<file path="config.mk">
export PLATFORM = asap7
export DESIGN_NAME = geofence_sqrt_arbiter
export DESIGN_NICKNAME = d
export VERILOG_FILES = /design/src/rtl/geofence_sqrt_arbiter.sv
export SDC_FILE = /design/constraint.sdc
export NUM_CORES = 1
export LEC_CHECK = 0
export BUFFER_PORTS_ARGS = -buffer_cell BUFx4_ASAP7_75t_R
export CAP_MARGIN = 25
export CELL_PAD_IN_SITES_DETAIL_PLACEMENT = 1
export CELL_PAD_IN_SITES_GLOBAL_PLACEMENT = 2
export CORE_UTILIZATION = 43
export CORNER = BC
export DETAILED_ROUTE_END_ITERATION = 6
export GPL_TIMING_DRIVEN = 0
export PLACE_DENSITY = 0.9
export SETUP_SLACK_MARGIN = 40.0
export SYNTH_ARGS = -nofsm -noshare
export SYNTH_HDL_FRONTEND = slang
export SYNTH_SLANG_ARGS = --single-unit
</file>
<file path="constraint.sdc">
# times in ps, capacitances in fF
create_clock -name clk -period 2090 [get_ports clk]
set_input_delay 313.5 -clock clk [delete_from_list [all_inputs] [get_ports clk]]
set_output_delay 313.5 -clock clk [all_outputs]
set_load 1 [all_outputs]
</file>
<file path="src/rtl/geofence_sqrt_arbiter.sv">
// Shared floor(sqrt) engine for the geofence datapath: arbitrates NUM_REQ requesters
// and runs a 10-step bit-serial root. Define SQRTARB_FIXED_PRIO_EN for fixed priority.
module geofence_sqrt_arbiter #(
  parameter int NUM_REQ = 2,
  parameter int RAD_W   = 20
) (
  input  logic                     clk,
  input  logic                     reset,
  input  logic [NUM_REQ-1:0]       req,
  input  logic [NUM_REQ*RAD_W-1:0] req_data,
  output logic [NUM_REQ-1:0]       gnt,
  output logic                     busy,
  output logic                     rsp_valid,
  input  logic                     rsp_ready,
  output logic [1:0]               rsp_id,
  output logic [RAD_W/2-1:0]       rsp_root
);

  localparam int RW    = RAD_W / 2;
  localparam int CNT_W = $clog2(RW);

  typedef enum logic [1:0] {IDLE, COMPUTE, RESPOND} state_t;

  state_t             state_q, state_d;
  logic [RAD_W-1:0]   rad_q;
  logic [1:0]         id_q;
  logic [RW-1:0]      ans_q;
  logic [RW-1:0]      bit_q;
  logic [CNT_W-1:0]   cnt_q;
  logic               rsp_valid_q;
  logic [1:0]         rsp_id_q;
  logic [RW-1:0]      rsp_root_q;

  logic               win_found;
  logic [1:0]         win_idx;
  logic [3:0]         req_pad;
  logic [RAD_W-1:0]   data_arr [4];
  logic [RW-1:0]      step_ans;
  logic               last_iter;

  // One restoring-root step: keep the trial bit if its square still fits.
  function automatic logic [RW-1:0] sqrt_step(input logic [RW-1:0]    ans,
                                              input logic [RW-1:0]    bitv,
                                              input logic [RAD_W-1:0] rad);
    logic [RW-1:0]    trial;
    logic [RAD_W-1:0] sq;
    trial = ans | bitv;
    sq    = RAD_W'(trial) * RAD_W'(trial);
    return (sq <= rad) ? trial : ans;
  endfunction

  assign req_pad = 4'(req);

  for (genvar g = 0; g < 4; g++) begin : g_data
    if (g < NUM_REQ) begin : g_used
      assign data_arr[g] = req_data[g*RAD_W +: RAD_W];
    end else begin : g_pad
      assign data_arr[g] = '0;
    end
  end

`ifdef SQRTARB_FIXED_PRIO_EN
  always_comb begin
    win_found = 1'b0;
    win_idx   = '0;
    for (int k = NUM_REQ - 1; k >= 0; k--) begin
      if (req_pad[2'(k)]) begin
        win_found = 1'b1;
        win_idx   = 2'(k);
      end
    end
  end
`else
  logic [1:0] rr_q;
  logic [2:0] cand;

  // Round-robin search starting at rr_q, wrapping modulo NUM_REQ.
  always_comb begin
    win_found = 1'b0;
    win_idx   = '0;
    cand      = '0;
    for (int k = 0; k < NUM_REQ; k++) begin
      cand = {1'b0, rr_q} + 3'(k);
      if (cand >= 3'(NUM_REQ)) cand = cand - 3'(NUM_REQ);
      if (!win_found && req_pad[cand[1:0]]) begin
        win_found = 1'b1;
        win_idx   = cand[1:0];
      end
    end
  end
`endif

  assign step_ans  = sqrt_step(ans_q, bit_q, rad_q);
  assign last_iter = (cnt_q == CNT_W'(RW - 1));

  always_comb begin
    state_d = state_q;
    unique case (state_q)
      IDLE:    if (win_found) state_d = COMPUTE;
      COMPUTE: if (last_iter) state_d = RESPOND;
      RESPOND: if (rsp_ready) state_d = IDLE;
      default: state_d = IDLE;
    endcase
  end

  always_ff @(posedge clk) begin
    if (reset) begin
      state_q     <= IDLE;
      rad_q       <= '0;
      id_q        <= '0;
      ans_q       <= '0;
      bit_q       <= '0;
      cnt_q       <= '0;
      rsp_valid_q <= 1'b0;
      rsp_id_q    <= '0;
      rsp_root_q  <= '0;
`ifndef SQRTARB_FIXED_PRIO_EN
      rr_q        <= '0;
`endif
    end else begin
      state_q <= state_d;
      unique case (state_q)
        IDLE: begin
          if (win_found) begin
            rad_q <= data_arr[win_idx];
            id_q  <= win_idx;
            ans_q <= '0;
            bit_q <= RW'(1) << (RW - 1);
            cnt_q <= '0;
          end
        end
        COMPUTE: begin
          ans_q <= step_ans;
          bit_q <= bit_q >> 1;
          cnt_q <= cnt_q + CNT_W'(1);
          if (last_iter) begin
            rsp_root_q  <= step_ans;
            rsp_id_q    <= id_q;
            rsp_valid_q <= 1'b1;
          end
        end
        RESPOND: begin
          if (rsp_ready) begin
            rsp_valid_q <= 1'b0;
`ifndef SQRTARB_FIXED_PRIO_EN
            rr_q        <= (id_q == 2'(NUM_REQ - 1)) ? 2'd0 : id_q + 2'd1;
`endif
          end
        end
        default: ;
      endcase
    end
  end

  // Grants only from IDLE and never while reset is being applied.
  assign gnt       = (state_q == IDLE && win_found && !reset) ? NUM_REQ'(4'b0001 << win_idx) : '0;
  assign busy      = (state_q != IDLE);
  assign rsp_valid = rsp_valid_q;
  assign rsp_id    = rsp_id_q;
  assign rsp_root  = rsp_root_q;

endmodule

</file>
<file path="asap7_excerpts/config.mk">
# From asap7/config.mk (excerpt)
# A value set with ?= is a default, which the design's own settings replace.
export DONT_USE_CELLS          = *x1p*_ASAP7* *xp*_ASAP7*
export DONT_USE_CELLS          += SDF* ICG*
export PLACE_DENSITY ?= 0.60
export MIN_ROUTING_LAYER       ?= M2
export MIN_CLK_ROUTING_LAYER   ?= M4
export MAX_ROUTING_LAYER       ?= M7
</file>
<file path="asap7_excerpts/tech.lef">
# From asap7/lef/asap7_tech_1x_201209.lef (excerpt)
LAYER M2
  TYPE ROUTING ;
  DIRECTION HORIZONTAL ;
  WIDTH 0.018 ;
  PITCH 0.045 0.036 ;
END M2
LAYER M3
  TYPE ROUTING ;
  DIRECTION VERTICAL ;
  PITCH 0.036 ;
  WIDTH 0.018 ;
END M3
LAYER M4
  TYPE ROUTING ;
  DIRECTION HORIZONTAL ;
  PITCH 0.048 ;
  WIDTH 0.024 ;
END M4
LAYER M5
  TYPE ROUTING ;
  DIRECTION VERTICAL ;
  PITCH 0.048 ;
  WIDTH 0.024 ;
END M5
LAYER M6
  TYPE ROUTING ;
  DIRECTION HORIZONTAL ;
  PITCH 0.064 ;
  WIDTH 0.032 ;
END M6
LAYER M7
  TYPE ROUTING ;
  DIRECTION VERTICAL ;
  PITCH 0.064 ;
  WIDTH 0.032 ;
  TYPE ROUTING ;
  DIRECTION VERTICAL ;
END M7
# From asap7/lef/asap7sc7p5t_28_R_1x_220121a.lef (excerpt)
SITE asap7sc7p5t
  CLASS CORE ;
  SIZE 0.054 BY 0.270 ;
END asap7sc7p5t
</file>
<file path="asap7_excerpts/setRC.tcl">
# From asap7/setRC.tcl (excerpt)
# Resistance in kohm and capacitance in fF, per um of wire. Final timing uses extracted values instead.
set_layer_rc -layer M2 -resistance 4.62311E-02 -capacitance 1.84542E-01
set_layer_rc -layer M3 -resistance 3.63251E-02 -capacitance 1.53955E-01
set_layer_rc -layer M4 -resistance 2.03083E-02 -capacitance 1.89434E-01
set_layer_rc -layer M5 -resistance 1.93005E-02 -capacitance 1.71593E-01
set_layer_rc -layer M6 -resistance 1.18619E-02 -capacitance 1.76146E-01
set_layer_rc -layer M7 -resistance 1.25311E-02 -capacitance 1.47030E-01
set_wire_rc -signal -resistance 3.23151E-02 -capacitance 1.73323E-01
set_wire_rc -clock -resistance 5.13971E-02 -capacitance 1.44549E-01
</file>
<file path="asap7_excerpts/cells.lib">
/* Parts of the Liberty data used for synthesis and timing (excerpt, values as in the source). It
   holds, for a selection of cell families, the type with the most instances after synthesis of the
   first run. It also covers part of the worst setup path after layout of the first run. Delay
   tables are given for some arcs of that path. All files have the units and conditions of the
   first. Other cells, attributes and tables are omitted. */
/* asap7/lib/NLDM/asap7sc7p5t_AO_RVT_FF_nldm_211120.lib.gz */
library (asap7sc7p5t_AO_RVT_FF_nldm_211120) {
  delay_model : table_lookup;
  capacitive_load_unit (1,ff);
  leakage_power_unit : "1pW";
  time_unit : "1ps";
  voltage_unit : "1V";
  nom_temperature : 0;
  nom_voltage : 0.77;
  operating_conditions (PVT_0P77V_0C) {
    process : 1;
    temperature : 0;
    voltage : 0.77;
  }
  cell (AO21x1_ASAP7_75t_R) {
    area : 0.08748;
    leakage_power () {
      value : 82.0151;
    }
    pin (Y) {
      direction : output;
      function : "(A1 * A2) + (B)";
      max_capacitance : 46.08;
    }
    pin (A1) {
      direction : input;
      capacitance : 0.620008;
      rise_capacitance : 0.620008;
      fall_capacitance : 0.611597;
    }
    pin (A2) {
      direction : input;
      capacitance : 0.634173;
      rise_capacitance : 0.634173;
      fall_capacitance : 0.634001;
    }
    pin (B) {
      direction : input;
      capacitance : 0.634463;
      rise_capacitance : 0.626818;
      fall_capacitance : 0.634463;
    }
  }
}
/* asap7/lib/NLDM/asap7sc7p5t_INVBUF_RVT_FF_nldm_220122.lib.gz */
library (asap7sc7p5t_INVBUF_RVT_FF_nldm_211120) {
  lu_table_template (delay_template_7x7_x1) {
    variable_1 : input_net_transition;
    variable_2 : total_output_net_capacitance;
  }
  cell (INVx1_ASAP7_75t_R) {
    area : 0.04374;
    leakage_power () {
      value : 32.6162;
    }
    pin (Y) {
      direction : output;
      function : "!A";
      max_capacitance : 46.08;
      timing () {
        related_pin : "A";
        timing_sense : negative_unate;
        timing_type : combinational;
        cell_fall (delay_template_7x7_x1) {
          index_1 ("5, 10, 20, 40, 80, 160, 320");
          index_2 ("0.72, 1.44, 2.88, 5.76, 11.52, 23.04, 46.08");
          values ( \
            "4.69356, 6.37879, 9.72935, 16.3992, 29.7051, 56.2699, 109.458", \
            "5.91043, 7.93671, 11.3697, 17.9746, 31.2557, 57.8164, 110.967", \
            "7.4414, 10.1602, 14.3589, 21.2492, 34.4354, 61.0358, 114.182", \
            "9.35102, 13.0167, 18.6943, 27.2499, 40.9069, 67.4718, 120.526", \
            "11.6061, 16.525, 24.021, 35.6269, 53.035, 80.1167, 133.667", \
            "14.0438, 20.6049, 30.6629, 45.8437, 69.4384, 104.651, 159.314", \
            "15.9662, 24.7547, 38.2493, 58.9832, 90.5531, 137.12, 207.424" \
          );
        }
      }
    }
    pin (A) {
      direction : input;
      capacitance : 0.683716;
      rise_capacitance : 0.683678;
      fall_capacitance : 0.683716;
    }
  }
}
/* asap7/lib/NLDM/asap7sc7p5t_SIMPLE_RVT_FF_nldm_211120.lib.gz */
library (asap7sc7p5t_SIMPLE_RVT_FF_nldm_250407) {
  lu_table_template (delay_template_7x7) {
    variable_1 : input_net_transition;
    variable_2 : total_output_net_capacitance;
  }
  cell (AND2x2_ASAP7_75t_R) {
    area : 0.08748;
    cell_leakage_power : 91.3895;
    leakage_power () {
      value : 91.3895;
    }
    pin (Y) {
      direction : output;
      function : "(A * B)";
      max_capacitance : 92.16;
      timing () {
        related_pin : "B";
        timing_sense : positive_unate;
        timing_type : combinational;
        cell_fall (delay_template_7x7) {
          index_1 ("5, 10, 20, 40, 80, 160, 320");
          index_2 ("1.44, 2.88, 5.76, 11.52, 23.04, 46.08, 92.16");
          values ( \
            "13.9294, 16.1726, 19.993, 26.9498, 40.448, 67.2566, 120.767", \
            "15.5715, 17.8149, 21.6388, 28.6146, 42.1023, 68.8939, 122.448", \
            "18.7696, 20.9977, 24.8384, 31.8057, 45.2973, 72.1149, 125.675", \
            "23.5796, 25.9486, 29.8863, 36.932, 50.426, 77.243, 130.764", \
            "30.38, 32.9329, 37.0757, 44.2087, 57.7727, 84.57, 138.107", \
            "40.1348, 43.0062, 47.404, 54.7516, 68.3536, 95.1079, 148.678", \
            "54.5025, 57.6843, 62.6229, 70.5026, 84.3015, 110.899, 164.382" \
          );
        }
      }
    }
    pin (A) {
      direction : input;
      capacitance : 0.565527;
      rise_capacitance : 0.565527;
      fall_capacitance : 0.554236;
    }
    pin (B) {
      direction : input;
      capacitance : 0.577011;
      rise_capacitance : 0.576139;
      fall_capacitance : 0.577011;
    }
  }
  cell (NAND2x1_ASAP7_75t_R) {
    area : 0.08748;
    cell_leakage_power : 73.0228;
    leakage_power () {
      value : 73.0228;
    }
    pin (Y) {
      direction : output;
      function : "(!A) + (!B)";
      max_capacitance : 46.08;
      timing () {
        related_pin : "B";
        timing_sense : negative_unate;
        timing_type : combinational;
        cell_rise (delay_template_7x7) {
          index_1 ("5, 10, 20, 40, 80, 160, 320");
          index_2 ("0.72, 1.44, 2.88, 5.76, 11.52, 23.04, 46.08");
          values ( \
            "6.22961, 8.31209, 12.2772, 19.9626, 35.14, 65.3641, 125.764", \
            "7.80387, 9.91639, 13.8902, 21.6295, 36.8554, 67.1283, 127.512", \
            "10.0462, 12.84, 17.2648, 25.0184, 40.2995, 70.6058, 131.058", \
            "13.3297, 16.99, 22.7989, 31.8865, 47.2529, 77.6117, 138.115", \
            "18.2496, 23.0692, 30.6842, 42.7136, 61.0688, 91.7357, 152.261", \
            "25.8527, 32.0535, 42.1948, 58.0262, 82.2779, 119.461, 180.477", \
            "38.1517, 46.3585, 59.5284, 80.5217, 112.785, 161.697, 236.168" \
          );
        }
      }
    }
    pin (A) {
      direction : input;
      capacitance : 1.07898;
      rise_capacitance : 1.07898;
      fall_capacitance : 1.04531;
    }
    pin (B) {
      direction : input;
      capacitance : 1.08055;
      rise_capacitance : 1.07894;
      fall_capacitance : 1.08055;
    }
  }
}
/* asap7/lib/NLDM/asap7sc7p5t_SEQ_RVT_FF_nldm_220123.lib */
library (asap7sc7p5t_SEQ_RVT_FF_nldm_220123) {
  cell (DFFHQNx1_ASAP7_75t_R) {
    area : 0.2916;
    leakage_power () {
      value : 150.698;
    }
    pin (QN) {
      direction : output;
      function : "IQN";
      max_capacitance : 46.08;
    }
    pin (CLK) {
      direction : input;
      capacitance : 0.52201;
      rise_capacitance : 0.517449;
      fall_capacitance : 0.52201;
    }
    pin (D) {
      direction : input;
      capacitance : 0.62135;
      rise_capacitance : 0.62135;
      fall_capacitance : 0.619256;
    }
    ff (IQN,IQNN) {
      clocked_on : "CLK";
      next_state : "!D";
    }
  }
}
</file>
# ---- Use of the excerpt's cells after synthesis of the first run
# lib_cell count total_area_um2
set synth_cells_by_type {}
lappend synth_cells_by_type {INVx1 94 4.112}
lappend synth_cells_by_type {AND2x2 66 5.774}
lappend synth_cells_by_type {NAND2x1 66 5.774}
lappend synth_cells_by_type {DFFHQNx1 61 17.788}
lappend synth_cells_by_type {AO21x1 48 4.199}
lappend synth_cells_by_type {{other types (39)} 480 58.218}
lappend synth_cells_by_type {{all cells} 815 95.864}

# ---- Worst setup path after layout of the first run, arc by arc
# Loads are pin plus wire capacitance. Wire resistance can move a delay away from a plain table lookup.
dict set report layout_path_start {
  path_type {input -> output}
  port_arrival_ps 313.5
}
# lib_cell arc edge_in_out input_wire_delay_ps input_transition_ps output_load_fF cell_delay_ps
set layout_arcs {}
lappend layout_arcs {BUFx4 A->Y fall->fall 0.1 0.2 2.56 17.2}
lappend layout_arcs {OA21x2 B->Y fall->fall 0.2 8.9 0.75 12.8}
lappend layout_arcs {OR3x1 C->Y fall->fall 0.1 6.8 1.53 22.8}
lappend layout_arcs {AND2x2 B->Y fall->fall 0.2 13.2 2.91 18.8}
lappend layout_arcs {NAND2x1 B->Y fall->rise 0.2 11.3 1.91 11.6}
lappend layout_arcs {BUFx2 A->Y rise->rise 0.0 20.2 10.44 29.2}
lappend layout_arcs {OR3x1 C->Y rise->rise 0.9 35.8 1.91 20.5}
lappend layout_arcs {INVx1 A->Y rise->fall 0.1 14.4 0.69 6.5}
lappend layout_arcs {BUFx4 A->Y fall->fall 0.1 7.2 1.10 18.0}
dict set report layout_path_end {
  t_arrival_ps 472.7
  required_ps 1776.5
  slack_ps 1303.8
}

==> impl_results.md, run 1 <==
* Cell leakage power at 0.07762 uW
* RSZ-0062 raised after global routing: no
* Total wire length at 2040 um
* Max Cap Viol at 0
* Yosys top cell by area: DFFHQNx1
* Routed vias at 7065
* Post-synth top cells: 94 x INVx1, 66 x AND2x2, 66 x NAND2x1
* Hold Buf Count CTS at 0
* CTS root buffer: BUFx4
* Core footprint at 221.3 um^2
* Synthesized area per cell at 0.1176 um^2
* DR iter-0 viols at 189
* R2R Setup Slk at 1349 ps
* Final nets at 960
* Starting Density at 43.31%
* Slew margin rel. at 68.06%
* # H-tree levels at 3
* Max-slew violation count at 0
* Period utilisation layout at 37.62%
* Endpoints failing hold at 0
* R2R Path Start: bit_q[4]$_SDFFE_PP0P_
* First-pass GRT wire length at 3320 um
* Largest net degree at the start of global routing at 13
* Fmax at 1272 MHz
* # setup viols final at 0
* Vert. Die Dim at 16.93 um
* Wirelength per Cell at 2.042 um
* Vias in the first global route at 6959
* Hold Crit Depth at 2
* Worst skew pair latency at 48 ps
* Ys async rst share at 0%
* Synth Warn # at 1
* Startpoint Class: input port
* Area after DPL at 105.0 um^2
* Final RePlAce weighted congestion at 0.5541
* First-pass detailed-route iteration total at 4
* CTS Buf Count at 9
* Cell Area, Synth at 95.86 um^2
* Worst setup EP type: output pin
* Most numerous cell in the Yosys netlist: INVx1
* Worst Setup Path Type: in2out
* IO buf count at 58
* Gr usage total at 8.813%
* IO Pins at 61
* Post-CTS Setup Repair Bufs at 0
* CP arrival at 473 ps
* CTS tree: done
* Global route total overflow at 0
* Vias/cell at 7.072
* Hold Crit Start: rr_q[1]$_SDFFE_PP0P_
* Tmin final at 786.2 ps
* Final Cell Area at 106.8 um^2
* Status: completed
* Synth cell types at 44
* Worst-path maximum fanout at 10
* Total negative slack at 0 ps
* Post-layout util at 48.23%
* Width of the die at 16.93 um
* Crit Reg-Reg Endpoint: ans_q[0]$_SDFFE_PP0P_
* #FFs+latches synth at 61
* Dpl hpwl at 1669 um
* Post-CTS Resized at 0
* ANT nets after route at 0
* Worst Hold Class: reg2reg
* Die area at 286.7 um^2
* Prevailing post-synth register cell: DFFHQNx1
* Share of layout cells above drive strength 1 at 43.87%
* Worst Hold Path EP: rr_q[1]$_SDFFE_PP0P_
* DRC at 0
* Pwr Density at 966.4 mW/mm^2
* Max IR drop VDD at 0.4811 mV
* Ranking of synthesized cells by area: DFFHQNx1 19%, FAx1 6.6%, XNOR2x2 6.5%, AND2x2 6.0%, NAND2x1 6.0%
* Worst-Margin Slew at 102.2 ps
* Clk sinks at 61
* Syn Nets at 891
* R2r worst-path depth at 25
* Diodes inserted at 0
* Pwr Total at 103.2 uW
* Area Growth Syn to Fin at 11.36%
* Synth top area share at 18.56%
* Post-Synthesis Cells at 815
* CP required at 1777 ps
* Post-route clock skew at 4.716 ps
* Seq/Total Area, Yosys at 18.56%
* Clock slew at reported path FFs at 19 ps
* Number of core rows at 55
* Hold_ws at 43.18 ps
* Clock Path Buffers at 2
layout by cell type (no fill, tap or decap), types with 6 or more instances in the layout:
cell type,netlist,final
FAx1,31,31
BUFx4,0,67
OR4x1,7,7
OR3x1,33,33
XOR2x2,20,20
AOI21x1,24,24
AND4x1,16,16
AO21x1,48,48
OR2x2,23,23
AND3x1,34,34
OAI21x1,13,13
OAI22x1,9,9
OA211x2,32,32
OA21x2,40,40
MAJx2,26,26
BUFx2,45,46
AOI211x1,6,6
XNOR2x2,39,39
AO32x1,8,8
AO221x1,6,6
AND2x2,66,66
NOR2x1,18,18
NAND2x1,66,66
DFFHQNx1,61,61
INVx1,94,94
power breakdown:
| group | total (uW) | switching (uW) | internal (uW) | leakage, uW |
|---|---|---|---|---|
| combinational | 23.3 | 10.7 | 12.6 | 0.0665 |
| sequential | 47.7 | 1.77 | 45.9 | 0.00995 |
| clock | 32.2 | 19.2 | 13.0 | 0.00116 |
layout make-up:
type | count | area, um^2
plain buffers | 54 | 4.389
clock buffers | 10 | 0.9914
clock inverters | 6 | 0.7727
fillers | 1568 | 114.6
inverters | 95 | 4.170
multi-input cells | 604 | 69.47
flip-flops and latches | 61 | 17.79
well taps | 110 | 3.208
tie cells | 1 | 0.04374
repair buffers | 58 | 5.919
registers in the layout (all words and copies together), names as in the netlist:
name       flops
ans_q         10
bit_q         10
cnt_q          4
id_q           1
rad_q         20
rr_q           2
rsp_id         1
rsp_root      10
rsp_valid      1
state_q        2
how the worst max path moves through the flow:
stage	startpoint	endpoint	slack, ps	cells past startpoint
2_1_floorplan	req[0]	gnt[1]	1350	7
3_3_place_gp	req[0]	gnt[1]	1305	9
3_5_place_dp	req[0]	gnt[1]	1304	9
4_1_cts	req[0]	gnt[1]	1304	9
5_1_grt	req[0]	gnt[1]	1299	9
6_report	req[0]	gnt[1]	1304	9
stage by stage:
step                      worst slack, ps  cells
after global placement               1305    983
after detailed placement             1304    983
final                                1304    999
after CTS                            1304    999
after floorplan                      1350    815
after global routing                 1299    999
worst max-delay path, cell delays in order:
cell and delay, ps:
BUFx4 17, OA21x2 13, OR3x1 23, AND2x2 19
NAND2x1 12, BUFx2 29, OR3x1 21, INVx1 6
BUFx4 18
cell families (layout without fill, tap and decap cells):
family / count (synthesis) / after routing / synth area share (%)
compound gates: 203 / 203 / 24.81
buf+inv: 149 / 223 / 8.928
xor+xnor: 61 / 61 / 10.24
fa+ha+maj: 57 / 57 / 10.16
flops: 61 / 61 / 18.56
other cells: 1 / 1 / 0.04563
simple gates: 283 / 283 / 27.27
per-layer routing:
| metal | part of all wire [%] | wire length, um | up-vias | GRT usage (%) |
|---|---|---|---|---|
| M5 | 2.6 | 54 | 0 | 2.009 |
| M2 | 42 | 852 | 3940 | 20.80 |
| M3 | 51 | 1042 | 227 | 18.18 |
| M4 | 4.5 | 91 | 56 | 1.746 |
| M6 | 0 | 0 | 0 | 0 |
| M1 | - | - | 2842 | - |
| M7 | 0 | 0 | - | 0 |
Note: power is estimated with default switching activity, not from simulation.
==> inputs of run 2 (changes only) <==
CORE_UTILIZATION = 36   (was 43)
PLACE_DENSITY = 0.81   (was 0.9)
clock period = 720 ps   (was 2090 ps; I/O delays follow)
==> run 2 against run 1 <==
Sequential cell count did not move. Hold slack got worse by 0.86 ps. Die area rose by 17%. Critical path depth rose by 13. Combinational power rose to 3.0 times the previous value. Via count rose by 1.8%. Register-to-register slack got worse by 1300 ps. Largest cell class unchanged. Largest power group unchanged. Highest routed layer unchanged.
==> impl_results.md, run 2 (synthesis results as in run 1) <==
* Status: completed
* RSZ-0062 raised after global routing: no
* Global route total overflow at 0 (unchanged)
* Largest net degree at the start of global routing at 14 (+1)
* Most frequent cells in the layout: 94 x INVx1, 67 x BUFx4, 66 x AND2x2, 58 x NAND2x1, 52 x DFFHQNx1
* Number of core rows at 60 (+9.1%)
* WL M2 at 926 um (+8.7%)
* Share of layout cells above drive strength 1 at 47.78% (+3.9 points)
* Routed vias at 7194 (+1.8%)
* Placed insts at 993 (+1.0%)
* Max IR drop VDD at 1.856 mV (+290%)
* Area after DPL at 105.3 um^2 (+0.28%)
* Wire length on M3 at 1090 um (+4.6%)
* Hold Buf Count CTS at 0 (unchanged)
* Pwr Density at 3053 mW/mm^2 (+220%)
* Wirelength per Cell at 2.077 um (+1.7%)
* CTS root buffer: BUFx4
* Pwr Total at 342.1 uW (+230%)
* Tmin final at 656.7 ps
* Dpl hpwl at 1718 um (+3.0%)
* Slew margin rel. at 67.78% (-0.28 points)
* DRC at 0 (unchanged)
* Clk sinks at 61 (unchanged)
* Cell leakage power at 0.08527 uW (+9.9%)
* ANT nets after route at 0 (unchanged)
* IO buf count at 58 (unchanged)
* Max reg flops at 20 (unchanged)
* Worst Setup Path Type: reg2reg
* Diodes inserted at 0 (unchanged)
* Vert. Die Dim at 18.32 um (+8.2%)
* # setup viols final at 0 (unchanged)
* Die area at 335.5 um^2 (+17%)
* Worst Hold Class: reg2reg
* Startpoint Class: flop
* First-pass GRT wire length at 3475 um (+4.7%)
* Gr usage total at 7.812% (-1.0 points)
* Total wire length at 2166 um (+6.2%)
* Vias in the first global route at 7066 (+1.5%)
* Clock Path Buffers at 2 (unchanged)
* Width of the die at 18.32 um (+8.2%)
* Final RePlAce weighted congestion at 0.5353 (-3.4%)
* Non-filler cells, final at 1043 (+4.4%)
* CP required at 763 ps (-1014 ps)
* Final nets at 994 (+3.5%)
* CTS Buf Count at 9 (unchanged)
* Core footprint at 263.3 um^2 (+19%)
* Max Cap Viol at 0 (unchanged)
* Commonest non-fill, non-tap cell in the layout: INVx1
* Worst-path maximum fanout at 10 (unchanged)
* DR iter-0 viols at 225 (+19%)
* Starting Density at 36.41% (-6.9 points)
* Multi-input logic area at 70.09 um^2 (+0.88%)
* Vias/cell at 6.897 (-2.5%)
* Endpoints failing hold at 0 (unchanged)
* Fmax at 1523 MHz
* Worst-Margin Slew at 103.1 ps (+0.9014 ps)
* IO Pins at 61 (unchanged)
* CP arrival at 699 ps (+227 ps)
* Post-route clock skew at 4.480 ps (-0.2357 ps)
* Worst skew pair latency at 49 ps (about the same)
* Period utilisation layout at 91.20%
* Number of fill cells in the layout at 1740 (+11%)
* First-pass detailed-route iteration total at 4 (unchanged)
* Max-slew violation count at 0 (unchanged)
* Area Growth Syn to Fin at 16.90%
* Top reg by flops: rad_q
* Worst setup EP type: flop
* Hold_ws at 42.31 ps (-0.8617 ps)
* Final Cell Area at 112.1 um^2 (+5.0%)
* M4 wire length at 92 um (+1.1%)
* Seq. cell area at 17.92 um^2 (+0.74%)
* CTS tree: done
* # H-tree levels at 3 (unchanged)
* Clock slew at reported path FFs at 19 ps (about the same)
-- run 2: cell types whose count changed in the layout (fill, tap and decap cells not counted), sizes merged --
cell   change
INV        -1
BUF       +34
NAND2      +1
-- run 2: through the flow --
| step | TNS [ps] | setup slack (ps) | util [%] |
|---|---|---|---|
| after floorplan | 0 | 40.26 | - |
| after global placement | -357.3 | -21.97 | 39.98 |
| after detailed placement | -476.0 | -27.89 | 39.98 |
| after CTS | 0 | 39.11 | 41.68 |
| after global routing | 0 | 39.94 | 42.56 |
| final | 0 | 63.34 | 42.56 |
-- run 2: area by class of cell --
| class | count | share of cell area, % |
|---|---|---|
| Inverter | 95 | 3.734 |
| Tap cell | 120 | 3.123 |
| Multi-Input combinational cell | 605 | 62.54 |
| Timing Repair Buffer | 91 | 7.884 |
| Tie cell | 1 | 0.03903 |
| Sequential cell | 61 | 15.99 |
| Clock inverter | 5 | 0.6766 |
| Clock buffer | 11 | 1.600 |
| Buffer | 54 | 4.411 |
-- run 2: critical path: stages (launching register included) --
cell and delay, ps:
DFFHQNx2 54, NAND2x2 16, BUFx3 23, AND2x2 19, FAx1 39, INVx1 20
FAx1 45, BUFx3 21, NOR2x1 11, FAx1 29, INVx1 12, FAx1 69
MAJx2 38, OR4x1 24, OA211x2 32, XOR2x2 27, AND4x1 25, AND4x1 27
AND5x1 31, AO211x2 24, BUFx6f 19, AND3x1 19, OA21x2 16
-- run 2: where the power goes --
| part | leakage [uW] | total [uW] | internal [uW] | switching [uW] |
|---|---|---|---|---|
| clock network | 0.00204 | 134 | 72.7 | 61.2 |
| registers | 0.0104 | 138 | 133 | 5.00 |
| logic | 0.0729 | 70.1 | 37.7 | 32.3 |
| total | 0.0853 | 342 | 244 | 98.5 |
-- run 2: final timing paths --
kind | start | endpoint | slack (ps) | cells after the start
hold / removal | rr_q[1]$_SDFFE_PP0P_ | rr_q[1]$_SDFFE_PP0P_ | 42 | 2
hold reg to reg | rr_q[1]$_SDFFE_PP0P_ | rr_q[1]$_SDFFE_PP0P_ | 42 | 2
setup / recovery | ans_q[3]$_SDFFE_PP0P_ | rsp_root[2]$_SDFFE_PP0P_ | 63 | 22
setup reg to reg | ans_q[3]$_SDFFE_PP0P_ | rsp_root[2]$_SDFFE_PP0P_ | 63 | 22
-- run 2: per-layer routing --
metal,share of wire (%),track usage (%),vias to the layer above
M7,0,0,-
M6,0,0,0
M5,2.6,1.780,0
M4,4.2,1.390,50
M3,50,16.02,202
M2,43,18.67,4031
M1,-,-,2911
-- run 2: timing repair --
action / CTS / global route
gates resized for setup: 23 / 22
endpoints found under the setup margin: 20 / 20
setup buffers: 14 / 18
gates cloned: 1 / 1
pin swaps: 11 / 17
==> inputs of run 3 (changes only) <==
CORE_MARGIN = 1   (was unset)
CTS_BUF_LIST = BUFx8_ASAP7_75t_R   (was unset)
==> run 3 against run 2 <==
Maximum frequency about the same. Sequential cell count unchanged. Clock power down 4%. Hold slack barely moved. Die area unchanged. Wire length about the same. Clock skew is 0.73 ps lower. Critical path depth grew 2. First-iteration DRC count down 21%. Sequential share of layout area is essentially flat. Core utilization about the same. Register-to-register slack hardly changed. Critical path type unchanged. Critical endpoint is now ans_q[0]$_SDFFE_PP0P_. Largest cell class unchanged.
==> impl_results.md, run 3 (synthesis results as in run 1) <==
* Worst Setup Path Type: reg2reg
* Top Layer Used: M5
* Worst skew pair latency at 42 ps (-7 ps)
* CTS tree: done
* # setup viols final at 0 (unchanged)
* Pwr Density at 3010 mW/mm^2 (-1.4%)
* Status: completed
* Final nets at 993 (-0.10%)
* Hold Buf Count CTS at 0 (unchanged)
* Max Cap Viol at 0 (unchanged)
* DRC at 0 (unchanged)
* Hold_ws at 42.26 ps (-0.04990 ps)
* Endpoints failing hold at 0 (unchanged)
* CP required at 756 ps (-7 ps)
* M4 wire length at 89 um (-3.3%)
* Setup ws final at 63.77 ps (+0.4319 ps)
* CTS root buffer: BUFx8
* Post-route clock skew at 3.749 ps (-0.7316 ps)
* Pwr Total at 337.0 uW (-1.5%)
* Total negative slack at 0 ps (unchanged)
* Sequential share of power at 41.2% (+0.8 points)
* Worst-Margin Slew at 103.1 ps (-0.0007477 ps)
* Routed vias at 7245 (+0.71%)
* Vias/cell at 6.953 (+0.81%)
* Diodes inserted at 0 (unchanged)
* CTS Buf Count at 9 (unchanged)
* IO buf count at 58 (unchanged)
* DR iter-0 viols at 177 (-21%)
* Clock slew at reported path FFs at 13 ps (-6 ps)
* Tmin final at 656.2 ps (-0.4319 ps)
* Share of layout cells above drive strength 1 at 47.72% (-0.057 points)
* Top reg by flops: rad_q
* # H-tree levels at 3 (unchanged)
* First-pass GRT wire length at 3469 um (-0.17%)
* Worst setup EP type: flop
* Number of core rows at 60 (unchanged)
* Dpl hpwl at 1718 um (unchanged)
* First-pass detailed-route iteration total at 4 (unchanged)
* Clk network pwr share at 38.0% (-1.1 points)
* Gr usage total at 7.802% (-0.010 points)
* Max-slew violation count at 0 (unchanged)
* Logic pwr share at 20.7% (+0.2 points)
* Area Growth Syn to Fin at 16.81% (about the same)
* Clock Path Buffers at 2 (unchanged)
* Worst Hold Class: reg2reg
* Max IR drop VDD at 1.671 mV (-9.9%)
* Cell leakage power at 0.08534 uW (about the same)
* Wirelength per Cell at 2.081 um (+0.19%)
* Final Cell Area at 112.0 um^2 (about the same)
* Startpoint Class: flop
* NetSw at 101.3 uW (+2.9%)
* Fmax at 1524 MHz (about the same)
* CP arrival at 692 ps (-8 ps)
* Total wire length at 2168 um (about the same)
* Core footprint at 263.3 um^2 (unchanged)
* Max reg flops at 20 (unchanged)
* IO Pins at 61 (unchanged)
* Cell Int Power at 235.6 uW (-3.3%)
* Global route total overflow at 0 (unchanged)
* Starting Density at 36.41% (unchanged)
* DP Worst Slack at -27.89 ps (unchanged)
* Most frequent cells in the layout: 94 x INVx1, 66 x AND2x2, 58 x NAND2x1, 58 x BUFx4, 52 x DFFHQNx1
* Final RePlAce weighted congestion at 0.5353 (unchanged)
* Wire length on M3 at 1090 um (unchanged)
* WL M2 at 930 um (+0.43%)
* Largest net degree at the start of global routing at 14 (unchanged)
* Area after DPL at 105.3 um^2 (unchanged)
* Die area at 335.5 um^2 (unchanged)
* Switch share at 30.06% (+1.3 points)
* Slew margin rel. at 67.78% (about the same)
* Width of the die at 18.32 um (unchanged)
* Vias in the first global route at 7065 (-0.014%)
* Clk sinks at 61 (unchanged)
* RSZ-0062 raised after global routing: yes
* Vert. Die Dim at 18.32 um (unchanged)
* Worst-path maximum fanout at 11 (+1)
* Period utilisation layout at 91.14% (about the same)
* ANT nets after route at 0 (unchanged)
* Commonest non-fill, non-tap cell in the layout: INVx1
## run 3: cell types whose count changed in the layout (fill, tap and decap cells not counted)
cell    delta
BUFx6f     +1
BUFx4      -9
BUFx4f     -1
BUFx8      +9
INVx3      -1
INVx4      +3
BUFx3      -1
BUFx24     -2
## run 3: worst paths after layout
path / start / depth (start not counted) / slack (ps) / to
max reg2reg: ans_q[5]$_SDFFE_PP0P_ / 24 / 64 / ans_q[0]$_SDFFE_PP0P_
max: ans_q[5]$_SDFFE_PP0P_ / 24 / 64 / ans_q[0]$_SDFFE_PP0P_
min reg2reg: rr_q[1]$_SDFFE_PP0P_ / 2 / 42 / rr_q[1]$_SDFFE_PP0P_
min: rr_q[1]$_SDFFE_PP0P_ / 2 / 42 / rr_q[1]$_SDFFE_PP0P_
## run 3: power groups by stage
stage / registers (uW) / clock network, uW / logic [uW]
floorplan: 142 / 0 / 52.8
global placement: 143 / 0 / 67.9
detailed placement: 143 / 0 / 68.1
CTS: 139 / 130 / 68.8
global route: 139 / 133 / 73.1
finish: 139 / 128 / 69.8
## run 3: per-layer routing
| layer | up-vias | GRT usage (%) |
|---|---|---|
| M5 | 0 | 1.744 |
| M3 | 205 | 15.92 |
| M4 | 53 | 1.424 |
| M1 | 2908 | - |
| M7 | - | 0 |
| M2 | 4079 | 18.74 |
| M6 | 0 | 0 |
## run 3: worst max-delay path, stage by stage (launching register included)
cell,delay (ps)
DFFHQNx1,38
BUFx6f,18
NAND2x2,16
BUFx6f,19
AND2x2,20
FAx1,39
INVx1,21
AND3x1,26
FAx1,33
INVx1,15
FAx1,32
INVx1,12
FAx1,69
MAJx2,38
OR4x1,24
OA211x2,31
XOR2x2,27
AND4x1,25
AOI21x1,9
OR5x1,33
AO221x1,23
AO211x2,22
BUFx6f,20
NAND2x2,18
AOI21x1,10
## run 3: final cells by class
class | instances | area [um^2]
timing repair buffer | 90 | 8.719
fill | 1733 | 151.3
clock buffer | 9 | 1.575
sequential | 61 | 17.92
buffer | 54 | 5.001
multi-input combinational | 605 | 70.09
tap | 120 | 3.499
clock inverter | 7 | 0.9331
tie | 1 | 0.04374
inverter | 95 | 4.199
## run 3: repair_timing
item,in CTS,in global routing
pin swaps,11,14
setup endpoints to repair,20,20
setup buffers,13,19
cloned,1,0
resized for setup,23,22
## run 3: through the flow
step	cells	utilization (%)
after floorplan	815	-
after global placement	993	39.98
after detailed placement	993	39.98
after CTS	1023	41.63
after global routing	1042	42.52
final	1042	42.52
